### src/rtl/ripple_add_sequencer.sv
// ripple_add_sequencer: time-shares one external W-bit ripple_adder slice
// between two requesters. Each accepted N-bit add is run least-significant
// slice first over S = N/W cycles, with the carry held in carry_q between
// slices. Round-robin arbitration in IDLE; valid/ready on request and response.
//
//   state | meaning
//   ------+-----------------------------------------------------------------
//   IDLE  | no operation held; arbitration open, one requester may be accepted
//   RUN   | slice cnt_q of the latched operands is on the adder this cycle
//   DONE  | result registered and presented until the consumer takes it
module ripple_add_sequencer #(
  parameter int N = 24,
  parameter int W = 4
) (
  input  logic         clk,
  input  logic         rst,
  input  logic         req0_valid,
  output logic         req0_ready,
  input  logic [N-1:0] req0_a,
  input  logic [N-1:0] req0_b,
  input  logic         req0_ci,
  input  logic         req1_valid,
  output logic         req1_ready,
  input  logic [N-1:0] req1_a,
  input  logic [N-1:0] req1_b,
  input  logic         req1_ci,
  output logic         resp_valid,
  input  logic         resp_ready,
  output logic [N-1:0] resp_sum,
  output logic         resp_co,
  output logic         resp_id,
  output logic [W-1:0] slice_a,
  output logic [W-1:0] slice_b,
  output logic         slice_ci,
  input  logic [W-1:0] slice_sum,
  input  logic         slice_co,
  output logic         busy
);

  localparam int S  = N / W;
  localparam int CW = (S > 1) ? $clog2(S) : 1;

  typedef enum logic [1:0] {IDLE, RUN, DONE} state_t;

  state_t         state_q, state_d;
  logic [CW-1:0]  cnt_q, cnt_d;
  logic [N-1:0]   a_q, a_d;
  logic [N-1:0]   b_q, b_d;
  logic           ci_q, ci_d;
  logic           id_q, id_d;
  logic           carry_q, carry_d;
  logic           last_grant_q, last_grant_d;
  logic [N-1:0]   sum_q, sum_d;
  logic           resp_valid_q, resp_valid_d;
  logic [N-1:0]   resp_sum_q, resp_sum_d;
  logic           resp_co_q, resp_co_d;
  logic           resp_id_q, resp_id_d;

  logic grant;
  logic accept;

  // Round-robin pick: the lone valid requester, or on a tie the one not granted last.
  always_comb begin
    grant = 1'b0;
    if (req0_valid && req1_valid) grant = ~last_grant_q;
    else if (req1_valid)          grant = 1'b1;
  end

  // Readys are masked by reset so nothing is accepted in a reset cycle.
  assign req0_ready = (state_q == IDLE) & ~rst & req0_valid & ~grant;
  assign req1_ready = (state_q == IDLE) & ~rst & req1_valid &  grant;
  assign accept     = req0_ready | req1_ready;

  // Present the current slice to the external adder; quiet outside RUN.
  always_comb begin
    slice_a  = '0;
    slice_b  = '0;
    slice_ci = 1'b0;
    if (state_q == RUN) begin
      for (int k = 0; k < S; k++) begin
        if (cnt_q == CW'(k)) begin
          slice_a = a_q[k*W +: W];
          slice_b = b_q[k*W +: W];
        end
      end
      slice_ci = (cnt_q == '0) ? ci_q : carry_q;
    end
  end

  // Next-state and datapath update.
  always_comb begin
    state_d      = state_q;
    cnt_d        = cnt_q;
    a_d          = a_q;
    b_d          = b_q;
    ci_d         = ci_q;
    id_d         = id_q;
    carry_d      = carry_q;
    last_grant_d = last_grant_q;
    sum_d        = sum_q;
    resp_valid_d = resp_valid_q;
    resp_sum_d   = resp_sum_q;
    resp_co_d    = resp_co_q;
    resp_id_d    = resp_id_q;
    case (state_q)
      IDLE: begin
        if (accept) begin
          a_d          = req1_ready ? req1_a  : req0_a;
          b_d          = req1_ready ? req1_b  : req0_b;
          ci_d         = req1_ready ? req1_ci : req0_ci;
          id_d         = req1_ready;
          last_grant_d = req1_ready;
          carry_d      = 1'b0;
          cnt_d        = '0;
          state_d      = RUN;
        end
      end
      RUN: begin
        for (int k = 0; k < S; k++) begin
          if (cnt_q == CW'(k)) sum_d[k*W +: W] = slice_sum;
        end
        carry_d = slice_co;
        if (cnt_q == CW'(S-1)) begin
          cnt_d        = '0;
          resp_valid_d = 1'b1;
          resp_sum_d   = sum_d;
          resp_co_d    = slice_co;
          resp_id_d    = id_q;
          state_d      = DONE;
        end else begin
          cnt_d = cnt_q + 1'b1;
        end
      end
      DONE: begin
        if (resp_ready) begin
          resp_valid_d = 1'b0;
          state_d      = IDLE;
        end
      end
      default: state_d = IDLE;
    endcase
  end

  // State and output registers; synchronous reset drops any in-flight operation.
  always_ff @(posedge clk) begin
    if (rst) begin
      state_q      <= IDLE;
      cnt_q        <= '0;
      a_q          <= '0;
      b_q          <= '0;
      ci_q         <= 1'b0;
      id_q         <= 1'b0;
      carry_q      <= 1'b0;
      last_grant_q <= 1'b1;
      sum_q        <= '0;
      resp_valid_q <= 1'b0;
      resp_sum_q   <= '0;
      resp_co_q    <= 1'b0;
      resp_id_q    <= 1'b0;
    end else begin
      state_q      <= state_d;
      cnt_q        <= cnt_d;
      a_q          <= a_d;
      b_q          <= b_d;
      ci_q         <= ci_d;
      id_q         <= id_d;
      carry_q      <= carry_d;
      last_grant_q <= last_grant_d;
      sum_q        <= sum_d;
      resp_valid_q <= resp_valid_d;
      resp_sum_q   <= resp_sum_d;
      resp_co_q    <= resp_co_d;
      resp_id_q    <= resp_id_d;
    end
  end

  assign resp_valid = resp_valid_q;
  assign resp_sum   = resp_sum_q;
  assign resp_co    = resp_co_q;
  assign resp_id    = resp_id_q;
  assign busy       = (state_q != IDLE);

endmodule
### config.mk
export PLATFORM = asap7
export DESIGN_NAME = ripple_add_sequencer
export DESIGN_NICKNAME = d
export VERILOG_FILES = /design/src/rtl/ripple_add_sequencer.sv
export SDC_FILE = /design/constraint.sdc
export NUM_CORES = 1
export LEC_CHECK = 0
export ABC_AREA = 1
export ABC_CLOCK_PERIOD_IN_PS = 262
export BUFFER_PORTS_ARGS = -buffer_cell BUFx3_ASAP7_75t_R
export CAP_MARGIN = 0
export CORE_MARGIN = 1.2
export CORE_UTILIZATION = 30
export CORNER = BC
export DETAILED_ROUTE_END_ITERATION = 6
export SLEW_MARGIN = 20
export SYNTH_ARGS = -nofsm -noshare
export SYNTH_HDL_FRONTEND = slang
export SYNTH_SLANG_ARGS = --single-unit
export TNS_END_PERCENT = 100
### constraint.sdc
# times in ps, capacitances in fF
create_clock -name clk -period 262 [get_ports clk]
set_input_delay 39.3 -clock clk [delete_from_list [all_inputs] [get_ports clk]]
set_output_delay 39.3 -clock clk [all_outputs]
set_load 5 [all_outputs]
### asap7_excerpts/config.mk
# Some lines of asap7/config.mk
# The design's config.mk overrides what is set with ?=.
export DONT_USE_CELLS          = *x1p*_ASAP7* *xp*_ASAP7*
export DONT_USE_CELLS          += SDF* ICG*
export MIN_ROUTING_LAYER       ?= M2
export MIN_CLK_ROUTING_LAYER   ?= M4
export MAX_ROUTING_LAYER       ?= M7
### asap7_excerpts/tech.lef
# Some lines of asap7/lef/asap7_tech_1x_201209.lef
LAYER M2
  TYPE ROUTING ;
  DIRECTION HORIZONTAL ;
  WIDTH 0.018 ;
  PITCH 0.045 0.036 ;
END M2
LAYER M3
  TYPE ROUTING ;
  DIRECTION VERTICAL ;
  PITCH 0.036 ;
  WIDTH 0.018 ;
END M3
LAYER M4
  TYPE ROUTING ;
  DIRECTION HORIZONTAL ;
  PITCH 0.048 ;
  WIDTH 0.024 ;
END M4
LAYER M5
  TYPE ROUTING ;
  DIRECTION VERTICAL ;
  PITCH 0.048 ;
  WIDTH 0.024 ;
END M5
LAYER M6
  TYPE ROUTING ;
  DIRECTION HORIZONTAL ;
  PITCH 0.064 ;
  WIDTH 0.032 ;
END M6
LAYER M7
  TYPE ROUTING ;
  DIRECTION VERTICAL ;
  PITCH 0.064 ;
  WIDTH 0.032 ;
  TYPE ROUTING ;
  DIRECTION VERTICAL ;
END M7
# Some lines of asap7/lef/asap7sc7p5t_28_R_1x_220121a.lef
SITE asap7sc7p5t
  CLASS CORE ;
  SIZE 0.054 BY 0.270 ;
END asap7sc7p5t
### asap7_excerpts/setRC.tcl
# Some lines of asap7/setRC.tcl
# Resistance in kohm and capacitance in fF, per um of wire. Final timing uses extracted values instead.
set_layer_rc -layer M2 -resistance 4.62311E-02 -capacitance 1.84542E-01
set_layer_rc -layer M3 -resistance 3.63251E-02 -capacitance 1.53955E-01
set_layer_rc -layer M4 -resistance 2.03083E-02 -capacitance 1.89434E-01
set_layer_rc -layer M5 -resistance 1.93005E-02 -capacitance 1.71593E-01
set_layer_rc -layer M6 -resistance 1.18619E-02 -capacitance 1.76146E-01
set_layer_rc -layer M7 -resistance 1.25311E-02 -capacitance 1.47030E-01
set_wire_rc -signal -resistance 3.23151E-02 -capacitance 1.73323E-01
set_wire_rc -clock -resistance 5.13971E-02 -capacitance 1.44549E-01
### asap7_excerpts/cells.lib
/* Excerpt of the cell library that the flow read, with its values unchanged. Cells: for some kinds
   of gate, the type with the most total area after synthesis of the first run. Some cells of the
   worst setup path after synthesis of the first run are included. Some of that path's arcs have
   their delay table, with only the index points near the path's slews and loads. Where several
   tables fit an arc's edges, the slowest sets its delay; tables that set no delay on this path are
   left out. Units and nominal conditions, the same in each file, are given once. Everything else is
   left out. */
/* asap7/lib/NLDM/asap7sc7p5t_AO_RVT_FF_nldm_211120.lib.gz */
library (asap7sc7p5t_AO_RVT_FF_nldm_211120) {
  delay_model : table_lookup;
  capacitive_load_unit (1,ff);
  leakage_power_unit : "1pW";
  time_unit : "1ps";
  voltage_unit : "1V";
  nom_temperature : 0;
  nom_voltage : 0.77;
  operating_conditions (PVT_0P77V_0C) {
    process : 1;
    temperature : 0;
    voltage : 0.77;
  }
  lu_table_template (delay_template_7x7_x1) {
    variable_1 : input_net_transition;
    variable_2 : total_output_net_capacitance;
  }
  cell (AOI21x1_ASAP7_75t_R) {
    area : 0.11664;
    leakage_power () {
      value : 80.7926;
    }
    pin (Y) {
      direction : output;
      function : "(!A1 * !B) + (!A2 * !B)";
      timing () {
        related_pin : "A2";
        timing_sense : negative_unate;
        timing_type : combinational;
        cell_fall (delay_template_7x7_x1) {
          index_1 ("10, 20, 40");
          index_2 ("1.44, 2.88, 5.76");
          values ( \
            "8.51255, 11.4528, 17.2284", \
            "10.0469, 13.3079, 19.2672", \
            "12.2812, 16.0728, 22.8223" \
          );
        }
      }
    }
    pin (A1) {
      direction : input;
      capacitance : 1.23979;
      rise_capacitance : 1.22328;
      fall_capacitance : 1.23979;
    }
    pin (A2) {
      direction : input;
      capacitance : 1.08977;
      rise_capacitance : 1.08884;
      fall_capacitance : 1.08977;
    }
    pin (B) {
      direction : input;
      capacitance : 1.24162;
      rise_capacitance : 1.24162;
      fall_capacitance : 1.23913;
    }
  }
}
/* asap7/lib/NLDM/asap7sc7p5t_INVBUF_RVT_FF_nldm_220122.lib.gz */
library (asap7sc7p5t_INVBUF_RVT_FF_nldm_211120) {
  lu_table_template (delay_template_7x7_x1) {
    variable_1 : input_net_transition;
    variable_2 : total_output_net_capacitance;
  }
  cell (BUFx2_ASAP7_75t_R) {
    area : 0.0729;
    pin (Y) {
      direction : output;
      function : "A";
      timing () {
        related_pin : "A";
        timing_sense : positive_unate;
        timing_type : combinational;
        cell_rise (delay_template_7x7_x1) {
          index_1 ("40, 80");
          index_2 ("5.76, 11.52, 23.04");
          values ( \
            "27.2907, 35.1222, 50.3904", \
            "32.3042, 40.0777, 55.4388" \
          );
        }
      }
    }
    pin (A) {
      direction : input;
      capacitance : 0.577042;
      rise_capacitance : 0.577042;
      fall_capacitance : 0.576706;
    }
  }
  cell (INVx1_ASAP7_75t_R) {
    area : 0.04374;
    pin (Y) {
      direction : output;
      function : "!A";
      timing () {
        related_pin : "A";
        timing_sense : negative_unate;
        timing_type : combinational;
        cell_rise (delay_template_7x7_x1) {
          index_1 ("20, 40");
          index_2 ("1.44, 2.88");
          values ( \
            "11.5546, 16.0743", \
            "15.3862, 21.4407" \
          );
        }
      }
    }
    pin (A) {
      direction : input;
      capacitance : 0.683716;
      rise_capacitance : 0.683678;
      fall_capacitance : 0.683716;
    }
  }
}
/* asap7/lib/NLDM/asap7sc7p5t_OA_RVT_FF_nldm_211120.lib.gz */
library (asap7sc7p5t_OA_RVT_FF_nldm_211120) {
  lu_table_template (delay_template_7x7_x1) {
    variable_1 : input_net_transition;
    variable_2 : total_output_net_capacitance;
  }
  cell (OAI22x1_ASAP7_75t_R) {
    area : 0.1458;
    pin (Y) {
      direction : output;
      function : "(!A1 * !A2) + (!B1 * !B2)";
      timing () {
        related_pin : "A1";
        timing_sense : negative_unate;
        timing_type : combinational;
        when : "(!A2 * B1 * !B2)";
        cell_fall (delay_template_7x7_x1) {
          index_1 ("10, 20, 40");
          index_2 ("0.72, 1.44, 2.88");
          values ( \
            "8.78707, 10.2902, 13.203", \
            "11.0838, 12.966, 16.2513", \
            "14.056, 16.469, 20.8123" \
          );
        }
      }
    }
    pin (A1) {
      direction : input;
      capacitance : 1.19764;
      rise_capacitance : 1.18129;
      fall_capacitance : 1.19764;
    }
    pin (A2) {
      direction : input;
      capacitance : 1.33519;
      rise_capacitance : 1.33519;
      fall_capacitance : 1.33423;
    }
    pin (B1) {
      direction : input;
      capacitance : 1.10439;
      rise_capacitance : 1.10301;
      fall_capacitance : 1.10439;
    }
    pin (B2) {
      direction : input;
      capacitance : 1.24926;
      rise_capacitance : 1.24926;
      fall_capacitance : 1.23281;
    }
  }
}
/* asap7/lib/NLDM/asap7sc7p5t_SIMPLE_RVT_FF_nldm_211120.lib.gz */
library (asap7sc7p5t_SIMPLE_RVT_FF_nldm_250407) {
  lu_table_template (delay_template_7x7) {
    variable_1 : input_net_transition;
    variable_2 : total_output_net_capacitance;
  }
  cell (NAND2x1_ASAP7_75t_R) {
    area : 0.08748;
    cell_leakage_power : 73.0228;
    leakage_power () {
      value : 73.0228;
    }
    pin (Y) {
      direction : output;
      function : "(!A) + (!B)";
      timing () {
        related_pin : "B";
        timing_sense : negative_unate;
        timing_type : combinational;
        cell_rise (delay_template_7x7) {
          index_1 ("20, 40");
          index_2 ("2.88, 5.76");
          values ( \
            "17.2648, 25.0184", \
            "22.7989, 31.8865" \
          );
        }
      }
    }
    pin (A) {
      direction : input;
      capacitance : 1.07898;
      rise_capacitance : 1.07898;
      fall_capacitance : 1.04531;
    }
    pin (B) {
      direction : input;
      capacitance : 1.08055;
      rise_capacitance : 1.07894;
      fall_capacitance : 1.08055;
    }
  }
  cell (NOR2x1_ASAP7_75t_R) {
    area : 0.08748;
    pin (Y) {
      direction : output;
      function : "(!A * !B)";
      timing () {
        related_pin : "B";
        timing_sense : negative_unate;
        timing_type : combinational;
        cell_fall (delay_template_7x7) {
          index_1 ("20, 40");
          index_2 ("1.44, 2.88");
          values ( \
            "11.4265, 15.6103", \
            "14.5169, 20.0074" \
          );
        }
      }
    }
    pin (A) {
      direction : input;
      capacitance : 1.08944;
      rise_capacitance : 1.05275;
      fall_capacitance : 1.08944;
    }
    pin (B) {
      direction : input;
      capacitance : 1.10419;
      rise_capacitance : 1.10419;
      fall_capacitance : 1.10223;
    }
  }
}
/* asap7/lib/NLDM/asap7sc7p5t_SEQ_RVT_FF_nldm_220123.lib */
library (asap7sc7p5t_SEQ_RVT_FF_nldm_220123) {
  lu_table_template (delay_template_7x7) {
    variable_1 : input_net_transition;
    variable_2 : total_output_net_capacitance;
  }
  cell (DFFHQNx1_ASAP7_75t_R) {
    area : 0.2916;
    leakage_power () {
      value : 150.698;
    }
    pin (QN) {
      direction : output;
      function : "IQN";
      timing () {
        related_pin : "CLK";
        timing_sense : non_unate;
        timing_type : rising_edge;
        cell_fall (delay_template_7x7) {
          index_1 ("5, 10");
          index_2 ("2.88, 5.76, 11.52");
          values ( \
            "41.5655, 50.4255, 65.2031", \
            "43.095, 51.954, 66.7169" \
          );
        }
      }
    }
    pin (CLK) {
      direction : input;
      capacitance : 0.52201;
      rise_capacitance : 0.517449;
      fall_capacitance : 0.52201;
    }
    pin (D) {
      direction : input;
      capacitance : 0.62135;
      rise_capacitance : 0.62135;
      fall_capacitance : 0.619256;
    }
    ff (IQN,IQNN) {
      clocked_on : "CLK";
      next_state : "!D";
    }
  }
}
# Yosys cells after proc, flatten, opt, wreduce, memory -nomap -nowiden
# Cells that the tools add are included.
[totals]
reg_bits = 108
input_bits = 108
[op_classes]
n_addsub = 1
eq_ne = 10
muxes = 39
n_bitwise = 9
reduce_logical = 11
[op_table]
columns = ["op", "n"]
rows = [
  ["$mux 4", 20],
  ["$mux 24", 2],
  ["$mux 1", 8],
  ["$eq 3x2->1 const B", 2],
  ["$eq 3x3->1 const B", 2],
  ["$mux 2", 3],
  ["$mux 3", 2],
  ["$pmux 2 s3", 1],
  ["$pmux 3 s2", 1],
  ["$reduce_and 2->1", 3],
  ["$reduce_and 3->1", 2],
  ["$reduce_bool 2->1", 3],
  ["$and 1x1->1", 5],
  ["$ne 2x2->1 const B", 2],
  ["$pmux 1 s2", 2],
  ["$add 3x1->3 const B", 1],
  ["$eq 3x1->1 const B", 1],
  ["$logic_not 3->1", 1],
  ["$not 1->1", 3],
  ["$eq 2x1->1 const B", 1],
  ["$eq 2x2->1 const B", 1],
  ["$logic_not 2->1", 1],
  ["$ne 2x1->1 const B", 1],
  ["$logic_and 1x1->1", 1],
  ["$or 1x1->1", 1],
]

# Logic depth before layout (Yosys ltp)
# Gate-level depths: netlist of the first run.
[depth]
ltp_word = 8
mapped_depth = 9

# Least setup slack after synthesis of the first run
# Ideal clock, no wire load.
[synth_path]
kind = "reg2out"
start = "register cnt_q[0]"
end = "output port slice_a[3]"
arrival_ps = 178.0
t_required_ps = 222.7
slack_ps = 44.7
path_stages_with_launch = 8
n_path_buf = 1
path_cell_list = "DFFHQNx1 -> INVx1 -> NOR2x1 -> NAND2x1 -> BUFx2 -> OAI22x1 -> NOR2x1 -> AOI21x1"
[synth_via]
elab_chain_len = 8
word_cells_on_any_way = 13
cone_classes = "eq/ne: 5; mux: 7; reduce/logical: 1"
[synth_lines]
columns = ["item", "line_no", "source"]
rows = [
  ["start, declared", "46", "logic [CW-1:0] cnt_q, cnt_d;"],
  ["start signal, assigned", "162", "cnt_q <= cnt_d;"],
  ["$logic_not 3->1", "81", "if (cnt_q == CW'(k)) begin"],
  ["$mux 4 (5 in series)", "81", ""],
  ["$mux 4 *", "81", ""],
  ["$mux 4 *", "79", "if (state_q == RUN) begin"],
  ["end, declared", "32", "output logic [W-1:0] slice_a,"],
]
# Every way passes the cells marked *; elsewhere a longest branch is shown, timed or not.

# Final worst setup path of the first run
[layout_path]
start = "register cnt_q[0]"
end = "output port slice_b[0]"
[layout_via]
elab_chain_len = 8
word_cells_on_any_way = 13
cone_classes = "eq/ne: 5; mux: 7; reduce/logical: 1"
[layout_lines]
columns = ["item", "line_no", "source"]
rows = [
  ["$logic_not 3->1", "81", ""],
  ["$mux 4 (5 in series)", "81", ""],
  ["$mux 4 *", "81", ""],
  ["$mux 4 *", "79", ""],
  ["end, declared", "33", "output logic [W-1:0] slice_b,"],
]
# Marked as above.

# The excerpt's cells in the synthesized netlist of the first run
[synth_cell_usage]
columns = ["lib_cell", "n", "total_area_um2"]
rows = [
  ["DFFHQNx1", 104, 30.326],
  ["AOI21x1", 105, 12.247],
  ["NAND2x1", 125, 10.935],
  ["INVx1", 62, 2.712],
  ["NOR2x1", 29, 2.537],
  ["BUFx2", 32, 2.333],
  ["OAI22x1", 16, 2.333],
  ["other types (20)", 209, 20.164],
  ["total", 682, 83.587],
]

# Worst setup path after synthesis of the first run, arc by arc
# Ideal clock, no wire load.
[synth_path_start]
kind = "reg2out"
launch_clock_arrival_ps = 0.0
[synth_path_arcs]
columns = ["lib_cell", "arc", "edges", "input_slew_ps", "fanout", "load_fF", "arc_delay_ps"]
rows = [
  ["DFFHQNx1", "CLK to QN", "rise to fall", 0.0, 6, 5.16, 47.0],
  ["INVx1", "A to Y", "fall to rise", 35.4, 3, 2.37, 18.2],
  ["NOR2x1", "B to Y", "rise to fall", 22.6, 2, 2.31, 14.4],
  ["NAND2x1", "B to Y", "fall to rise", 21.1, 6, 5.68, 25.2],
  ["BUFx2", "A to Y", "rise to rise", 42.8, 10, 9.54, 32.8],
  ["OAI22x1", "A1 to Y", "rise to fall", 31.6, 1, 1.09, 13.9],
  ["NOR2x1", "A to Y", "fall to rise", 16.5, 1, 1.09, 10.3],
  ["AOI21x1", "A2 to Y", "rise to fall", 12.6, 1, 5.00, 16.2],
]
[synth_path_end]
arrival_ps = 178.0
t_required_ps = 222.7
slack_ps = 44.7

==> results of run 1 <==
placed cells by master, fill, tap and decap left out, types with 16 or more instances in the layout:
cell type	synthesis	layout
NOR2x1	29	26
NAND2x1	125	122
DFFHQNx1	104	100
AOI21x1	105	105
BUFx3	7	166
INVx1	62	58
OAI22x1	16	16
OR2x2	32	32
AO21x1	113	113
repair_timing:
| item | CTS | global route |
|---|---|---|
| hold buffers | 1 | 0 |
| resized for setup | 12 | 6 |
| endpoints found under the setup margin | 10 | 8 |
| hold endpoints to repair | 1 | 0 |
| setup buffers | 7 | 1 |
| pin swaps | 2 | 7 |
layout make-up:
cell class	instances	area, um2	share of cell area
clock buffer	14	3.11	0.0302
clock inverter	2	0.452	0.00440
inverter	68	3.18	0.0309
multi-input combinational	462	46.3	0.451
sequential	104	30.4	0.296
tap	122	3.56	0.0346
timing repair buffer	175	15.8	0.153
layer usage:
metal	global-route usage	vias to the layer above	wire length, um	share of wire
M4	0.0322	76	201	0.10
M6	0	0	0	0
M7	0	-	0	0
M5	0.0199	0	82	0.042
M1	-	2502	-	-
M3	0.123	287	887	0.46
M2	0.145	3141	763	0.39
worst max-delay path, delay by kind of cell (launching register included):
family	cells	cell delay, ps
simple gates	3	38
buf+inv	3	50
compound gates	2	17
flops	1	58
final timing paths:
path                                     end  slack, ps  cells past startpoint
worst min register to register       resp_id         36                      1
worst max register to register        a_q[7]         51                      6
worst min-delay path            resp_sum[22]          6                      3
worst max-delay path              slice_b[0]          5                      8
kinds of logic after synthesis:
group	Yosys count	synth area share
simple gates	205	0.220
compound gates	257	0.329
buf+inv	116	0.0876
flops	104	0.363
per-stage QoR:
stage / area [um2] / hold slack [ps]
5_1_grt: 103 / 5.98
3_5_place_dp: 97.8 / 36.2
4_1_cts: 102 / 4.96
3_3_place_gp: 97.8 / 36.0
6_report: 103 / 5.97
2_1_floorplan: 83.6 / 35.1
registers in the layout, indices dropped and copies added, names as in the netlist:
signal and flops:
a_q 24, b_q 24, carry_q 1, ci_q 1
cnt_q 3, id_q 1, last_grant_q 1, resp_co 1
resp_id 1, resp_sum 24, resp_valid 1, state_q 2
sum_q 20
report_power, final:
group          internal (W)  leakage [nW]  total, W  switching [W]
logic              0.000137          46.5  0.000303       0.000166
clock network      0.000343          3.17  0.000567       0.000223
registers          0.000639          17.2  0.000660      0.0000208
total               0.00112          66.8   0.00153       0.000410
==> impl_metrics.tcl, run 1 <==
set metrics [dict create \
    cts_sinks 104 \
    tightestPinTransition_ps 258 \
    clock_path_buffers 2 \
    synth_area_um2 83.6 \
    slowest_stage "DFFHQNx2" \
    place_congestion 0.544 \
    die_area_um2 365 \
    cp_cell_sequence "INVx2 > NOR2x2 > NAND2x2 > BUFx6f > OAI22x1 > NOR2x1 > AOI21x1 > BUFx3" \
    finalSetupViolations 0 \
    placedCellCount 922 \
    cp_slowest_stage_delay_ps 58 \
    totalPowerFinal_w 0.00153 \
    startpoint "cnt_q[0]" \
    drt_pass1_iterations 3 \
    fmaxAchievable_mhz 3900 \
    critical_path_class "flop to primary output" \
    outcome "finished, final reports clean" \
    cts_tree "done" \
    initial_utilization 0.305 \
    first_iter_violations 118 \
    syn2layout_area_growth_pct 22.9 \
    post_layout_nonfiller_instances 947 \
    portBuffers 146 \
    core_area_um2 274 \
    grt_pass1_vias 5893 \
    synth_cells 682 \
    worstSetupEndpointType "primary output" \
    synth.area.top_cells "DFFHQNx1 36%, AOI21x1 15%, NAND2x1 13%" \
    critPathRequiredTime_ps 223 \
    arrival_ps 217 \
    yosys.cell_count.top_type "NAND2x1" \
    rsz0062_at_grt "yes" \
    finClkSkew_ps 4.13 \
    slew_viol_final 0 \
    final_core_util 0.375 \
    r2r_start "state_q[1]" \
    max_slew_margin 0.193 \
    yosysWarningCount 1 \
    synth_top_area_cell "DFFHQNx1" \
    avgSynthCellArea_um2 0.123 \
    htree_levels 3 \
    tns_ps 0 \
    maxCapViolCount 0 \
    hp-start "slice_sum[2]" \
    worstSkewPairLatency_ps 52 \
    postRouteAntennaNets 0 \
    cts_made_buffers 9 \
    yosysSeqAreaShare 0.363 \
    die_w_um 19.1 \
    critPathMaxFanout 6 \
    routed_wl_um 1930 \
    ys_seq_elements 104 \
    synthTopCellsByCount "125 x NAND2x1, 113 x AO21x1, 105 x AOI21x1" \
    synth_flop_cell "DFFHQNx1" \
    leakage_nw 66.8 \
    finalHoldViolCount 0 \
    yosys.area.top_type_share 0.363 \
    grt_use_total 0.0651 \
    yosysUniqueCellTypes 27 \
    fin_crit_ps 257 \
    grt_pass1_wl_um 3010 \
    grt_max_degree 99 \
    p_per_area_mw_per_mm2 14900 \
    cts_root_buf "BUFx4" \
    async_flop_share 0 \
    cp-start-kind "flop" \
    row_count 61 \
    dp_hpwl_um 1450 \
    fp.dieH_um 19.1 \
    wl_per_cell_um 2.04 \
    nNetsFinal 928 \
    clkTransAtPathRegs_ps 24 \
    grt_overflow_total 0 \
    fillCellCount 1366 \
    drive_above_1_share 0.321 \
    syn_nets 790 \
    vdd_drop_max_uv 5220 \
    vias 6006 \
    diodes 0 \
    post-place-ws_ps 31.1 \
    drcViolationCount 0 \
    min_path_type "input port to flop" \
    fin_crit_sh 0.979 \
    setup_ws_ps 5.41 \
    via_per_inst 6.34 \
    io_pins 147 \
]
(Power assumes the default switching activity.)
==> run 2: changes to the inputs <==
--- a/config.mk
+++ b/config.mk
@@ -5,14 +5,17 @@
 export SDC_FILE = /design/constraint.sdc
 export NUM_CORES = 1
 export LEC_CHECK = 0
-export ABC_AREA = 1
+export ABC_AREA = 0
 export ABC_CLOCK_PERIOD_IN_PS = 262
 export BUFFER_PORTS_ARGS = -buffer_cell BUFx3_ASAP7_75t_R
 export CAP_MARGIN = 0
+export CELL_PAD_IN_SITES_DETAIL_PLACEMENT = 1
+export CELL_PAD_IN_SITES_GLOBAL_PLACEMENT = 1
 export CORE_MARGIN = 1.2
 export CORE_UTILIZATION = 30
 export CORNER = BC
 export DETAILED_ROUTE_END_ITERATION = 6
+export PLACE_DENSITY_LB_ADDON = 0.1
 export SLEW_MARGIN = 20
 export SYNTH_ARGS = -nofsm -noshare
 export SYNTH_HDL_FRONTEND = slang
==> run 2 against run 1 <==
- synthesized area increased by 2.1%
- final area decreased by 0.34%
- hold slack got worse by 1.5 ps
- count of clock-buffer cells in the layout unchanged
- final cell count decreased by 0.11%
- critical endpoint is now slice_a[2]
- largest cell class unchanged
==> impl_metrics.tcl, run 2 <==
set metrics [dict create \
    grt_max_degree 59 \
    drcViolationCount 0 \
    via_per_inst 7.26 \
    row_count 61 \
    routed_wl_um 2390 \
    syn2layout_area_growth_pct 20.0 \
    fp.dieH_um 19.3 \
    yosys.cell_count.top_type "DFFHQNx1" \
    synth_cells 695 \
    fin_worst_hold_slack_ps 4.42 \
    maxCapViolCount 0 \
    worstSkewPairLatency_ps 50 \
    syn_nets 803 \
    drive_above_1_share 0.454 \
    critPathBufInv 2 \
    clkTransAtPathRegs_ps 22 \
    async_flop_share 0 \
    fmaxAchievable_mhz 3840 \
    cts_tree "done" \
    post_layout_nonfiller_instances 946 \
    grt_overflow_total 0 \
    diodes 0 \
    ys_seq_elements 104 \
    place_congestion 0.554 \
    critPathMaxFanout 7 \
    clock_path_buffers 2 \
    yosysUniqueCellTypes 28 \
    vias 6870 \
    cp_slowest_stage_delay_ps 59 \
    fin_crit_ps 261 \
    die_w_um 19.3 \
    postRouteAntennaNets 0 \
    drt_pass1_iterations 4 \
    max_slew_margin 0.682 \
    dp_hpwl_um 1720 \
    arrival_ps 221 \
    synth_top_area_cell "DFFHQNx1" \
    initial_utilization 0.308 \
    critPathRequiredTime_ps 223 \
    io_pins 147 \
    htree_levels 3 \
    yosysSeqAreaShare 0.355 \
    grt_pass1_vias 6697 \
    cp-start-kind "flop" \
    worstSetupEndpointType "primary output" \
    grt_use_total 0.0758 \
    yosysWarningCount 1 \
    cts_sinks 104 \
    sequential_cell_area_um2 30.4 \
    die_area_um2 371 \
    synth.area.top_cells "DFFHQNx1 36%, OA211x2 11%, NAND2x1 9.6%" \
    min_path_type "input port to flop" \
    cp_cell_sequence "BUFx12f > OR2x2 > OA211x2 > AO211x2 > AOI21x1 > BUFx3" \
    leakage_nw 68.3 \
    first_iter_violations 163 \
    placedCellCount 910 \
    cts_made_buffers 9 \
    outcome "finished, final reports clean" \
    grt_pass1_wl_um 3590 \
    synth_area_um2 85.3 \
    nNetsFinal 927 \
    finClkSkew_ps 3.42 \
    tightestPinTransition_ps 102 \
    slew_viol_final 0 \
    rsz0062_at_grt "yes" \
    synth_flop_cell "DFFHQNx1" \
    fillCellCount 1680 \
    synthTopCellsByCount "104 x DFFHQNx1, 94 x NAND2x1, 82 x OA211x2" \
    slowest_stage "DFFHQNx2" \
    finalSetupViolations 0 \
    vdd_drop_max_uv 2780 \
    avgSynthCellArea_um2 0.123 \
    core_area_um2 277 \
    finalHoldViolCount 0 \
    fin_crit_sh 0.995 \
    final_common_cell "BUFx3" \
    layout_common_cells "172 x BUFx3, 101 x DFFHQNx1, 94 x NAND2x1" \
    cts_root_buf "BUFx4" \
    critical_path.top_delay_family "flip-flops" \
    critical_path_class "flop to primary output" \
    portBuffers 146 \
    yosys.area.top_type_share 0.355 \
    p_per_area_mw_per_mm2 13300 \
    wl_per_cell_um 2.53 \
    multi_input_area_um2 46.0 \
]
==> run 2: cell count changes after synthesis, moves of 31 or more <==
cell,previous run,this run
OA21x2,5,58
AO21x1,113,78
AND4x1,0,52
OA211x2,1,82
NAND2x1,125,94
AOI21x1,105,31
==> run 2: where the power goes <==
| part | leakage, nW | switching (W) | internal (W) |
|---|---|---|---|
| Clock | 1.54 | 0.000210 | 0.000164 |
| Sequential | 17.1 | 0.0000264 | 0.000634 |
| Combinational | 49.7 | 0.000148 | 0.000181 |
==> run 2: layout make-up <==
type                    count  share of cell area
inverters                  55              0.0243
repair buffers            191               0.177
clock buffers              14              0.0165
clock inverters             2             0.00214
flip-flops and latches    104               0.297
multi-input cells         458               0.449
well taps                 122              0.0347
==> run 2: logic make-up (layout without fill, tap and decap cells) <==
group,Yosys count,in the layout,synth area share
DFF,104,104,0.355
and+or+nand+nor,199,199,0.216
buffers and inverters,133,262,0.109
AOI/OAI and AO/OA,259,259,0.320
==> run 2: final timing paths <==
kind                                 from      endpoint  slack [ps]  cells past startpoint
worst max-delay path             cnt_q[0]    slice_a[2]           1                      6
worst min-delay path                  rst       carry_q           4                      2
worst max register to register   cnt_q[0]  resp_sum[14]          33                      6
worst min register to register  sum_q[15]  resp_sum[15]          36                      1
==> run 2: through the flow <==
step	power [W]	setup TNS (ps)	instance area (um2)	util	setup WS, ps
after floorplan	0.000926	0	85.3	-	56.5
after global placement	0.00100	0	97.5	0.352	44.2
after detailed placement	0.00100	0	97.5	0.352	39.9
after CTS	0.00136	-6.80	100	0.362	-2.43
after global routing	0.00141	-24.1	102	0.370	-4.89
final	0.00136	0	102	0.370	1.34
==> run 2: timing repair <==
action | in CTS | in global routing
hold buffers | 0 | 0
gates cloned | 0 | 3
endpoints found under the setup margin | 9 | 9
setup buffers | 4 | 13
pin swaps | 0 | 6
resized for setup | 11 | 24
==> run 2: worst register-to-register path, stage delays in order, from the launching register on <==
cell and delay [ps]:
DFFHQNx2 59, BUFx6f 23, BUFx3 14, OR4x1 58, BUFx3 35, AO21x1 21
AOI21x1 10
==> run 2: per-layer routing <==
metal | vias up | global-route usage | routed length, um
M4 | 90 | 0.0207 | 132
M2 | 3782 | 0.175 | 1030
M6 | 0 | 0 | 0
M1 | 2709 | - | -
M5 | 0 | 0.0245 | 110
M7 | - | 0 | 0
M3 | 289 | 0.150 | 1120
==> run 3: changes to the inputs <==
--- a/config.mk
+++ b/config.mk
@@ -15,7 +15,9 @@
 export CORE_UTILIZATION = 30
 export CORNER = BC
 export DETAILED_ROUTE_END_ITERATION = 6
+export MAX_ROUTING_LAYER = M5
 export PLACE_DENSITY_LB_ADDON = 0.1
+export REMOVE_ABC_BUFFERS = 1
 export SLEW_MARGIN = 20
 export SYNTH_ARGS = -nofsm -noshare
 export SYNTH_HDL_FRONTEND = slang
==> run 3 against run 2 <==
- the flow now finishes with violations (setup timing)
- register-to-register slack lost 3 ps
- combinational power is essentially flat
- first-iteration DRC count shrank 10%
- flip-flop and latch count is the same
- non-clock buffer count shrank 11
- final cell count shrank 1.2%
- final area shrank 0.13%
- die area is the same
- hold slack lost 0.73 ps
- sequential power is essentially flat
- global-route usage grew 2.1 points
- critical path type unchanged
- critical endpoint is now slice_a[1]
- largest power group unchanged
==> impl_metrics.tcl, run 3 (synthesized netlist as in run 2, its figures left out) <==
set metrics [dict create \
    fin_worst_hold_slack_ps 3.69 \
    routed_wl_um 2300 \
    die_w_um 19.3 \
    p_per_area_mw_per_mm2 13900 \
    drcViolationCount 0 \
    rsz0062_at_grt "yes" \
    grt_max_degree 64 \
    tightestPinTransition_ps 133 \
    critical_path.top_delay_family "flip-flops" \
    fillCellCount 1687 \
    cts_sinks 104 \
    via_per_inst 7.28 \
    maxCapViolCount 0 \
    post-place-ws_ps 37.1 \
    finClkSkew_ps 3.51 \
    leakage_nw 67.8 \
    place_congestion 0.578 \
    tns_ps -0.428 \
    outcome "complete, but fails checks" \
    vias 6808 \
    violations "setup timing" \
    critPathMaxFanout 7 \
    slew_viol_final 0 \
    cts_root_buf "BUFx4" \
    postRouteAntennaNets 0 \
    wl_per_cell_um 2.46 \
    fp.dieH_um 19.3 \
    final_common_cell "BUFx3" \
    cts_tree "done" \
    htree_levels 3 \
    grt_pass1_wl_um 3510 \
    grt_use_total 0.0971 \
    dp_hpwl_um 1610 \
    finalHoldViolCount 0 \
    cp_slowest_stage_delay_ps 60 \
    worstSetupEndpointType "primary output" \
    setup_ws_ps -0.428 \
    fmaxAchievable_mhz 3810 \
    core_area_um2 277 \
    max_slew_margin 0.584 \
    finalSetupViolations 1 \
    final_area_um2 102 \
    die_area_um2 371 \
    drive_above_1_share 0.448 \
    fin_crit_ps 262 \
    slowest_stage "DFFHQNx2" \
    vdd_drop_max_uv 2970 \
    portBuffers 146 \
    grt_pass1_vias 6771 \
    nNetsFinal 916 \
    drt_pass1_iterations 4 \
    min_path_type "input port to flop" \
    io_pins 147 \
    cp_cell_sequence "BUFx12f > AND2x4 > AO32x1 > OR3x1 > OA21x2 > BUFx6f" \
    critPathRequiredTime_ps 223 \
    cts_made_buffers 9 \
    diodes 0 \
    layout_common_cells "159 x BUFx3, 102 x DFFHQNx1, 92 x NAND2x1" \
    worstSkewPairLatency_ps 51 \
    clock_path_buffers 2 \
    first_iter_violations 146 \
    arrival_ps 223 \
    grt_overflow_total 0 \
    clkTransAtPathRegs_ps 24 \
    row_count 61 \
    fin_crit_sh 1.00 \
    postCtsHoldBufs 0 \
    post_dp_cell_area_um2 97.0 \
    critical_path_class "flop to primary output" \
    initial_utilization 0.308 \
    syn2layout_area_growth_pct 19.9 \
    cp-start-kind "flop" \
    critPathBufInv 2 \
]
-- run 3: final cells by class --
| class | count | area (um2) | area share |
|---|---|---|---|
| tap | 122 | 3.56 | 0.0348 |
| sequential | 104 | 30.4 | 0.297 |
| timing repair buffer | 180 | 17.2 | 0.168 |
| multi-input combinational | 458 | 46.1 | 0.451 |
| clock inverter | 4 | 0.671 | 0.00656 |
| clock buffer | 12 | 1.87 | 0.0182 |
| inverter | 55 | 2.49 | 0.0244 |
-- run 3: metrics by stage --
stage,utilization,cells,power (W)
after floorplan,-,617,0.000936
after global placement,0.351,907,0.000996
after detailed placement,0.351,907,0.000997
after CTS,0.363,928,0.00141
after global routing,0.370,935,0.00146
final,0.370,935,0.00142
-- run 3: per-layer routing --
metal  up-vias  global-route usage  routed length (um)
M1        2687                   -                   -
M3         321               0.143                1050
M2        3717               0.174                 987
M6           0                   -                   0
M5           0              0.0236                 102
M4          83              0.0237                 153
M7           -                   -                   0
-- run 3: timing repair --
item / CTS / global route
gates cloned: 0 / 2
pin swaps: 1 / 10
setup buffers: 5 / 5
gates resized for setup: 12 / 32
endpoints found under the setup margin: 9 / 8
-- run 3: where the power goes --
part           switching [W]  internal [W]  total [W]
registers          0.0000255      0.000634   0.000660
clock network       0.000225      0.000204   0.000429
logic               0.000147      0.000184   0.000331
total               0.000398       0.00102    0.00142
-- run 3: worst min-delay path: cells and delay by family --
kind            cells  cell delay (ps)
buf+inv             1               11
simple gates        1                9
compound gates      1                8
-- run 3: path summary, 6_finish.rpt --
check                  start  slack (ps)           end  depth (start not counted)
setup / recovery    cnt_q[0]        -0.4    slice_a[1]                          6
hold / removal      slice_co           4       carry_q                          3
setup reg to reg  state_q[1]          30       a_q[17]                          5
hold reg to reg    sum_q[12]          36  resp_sum[12]                          1
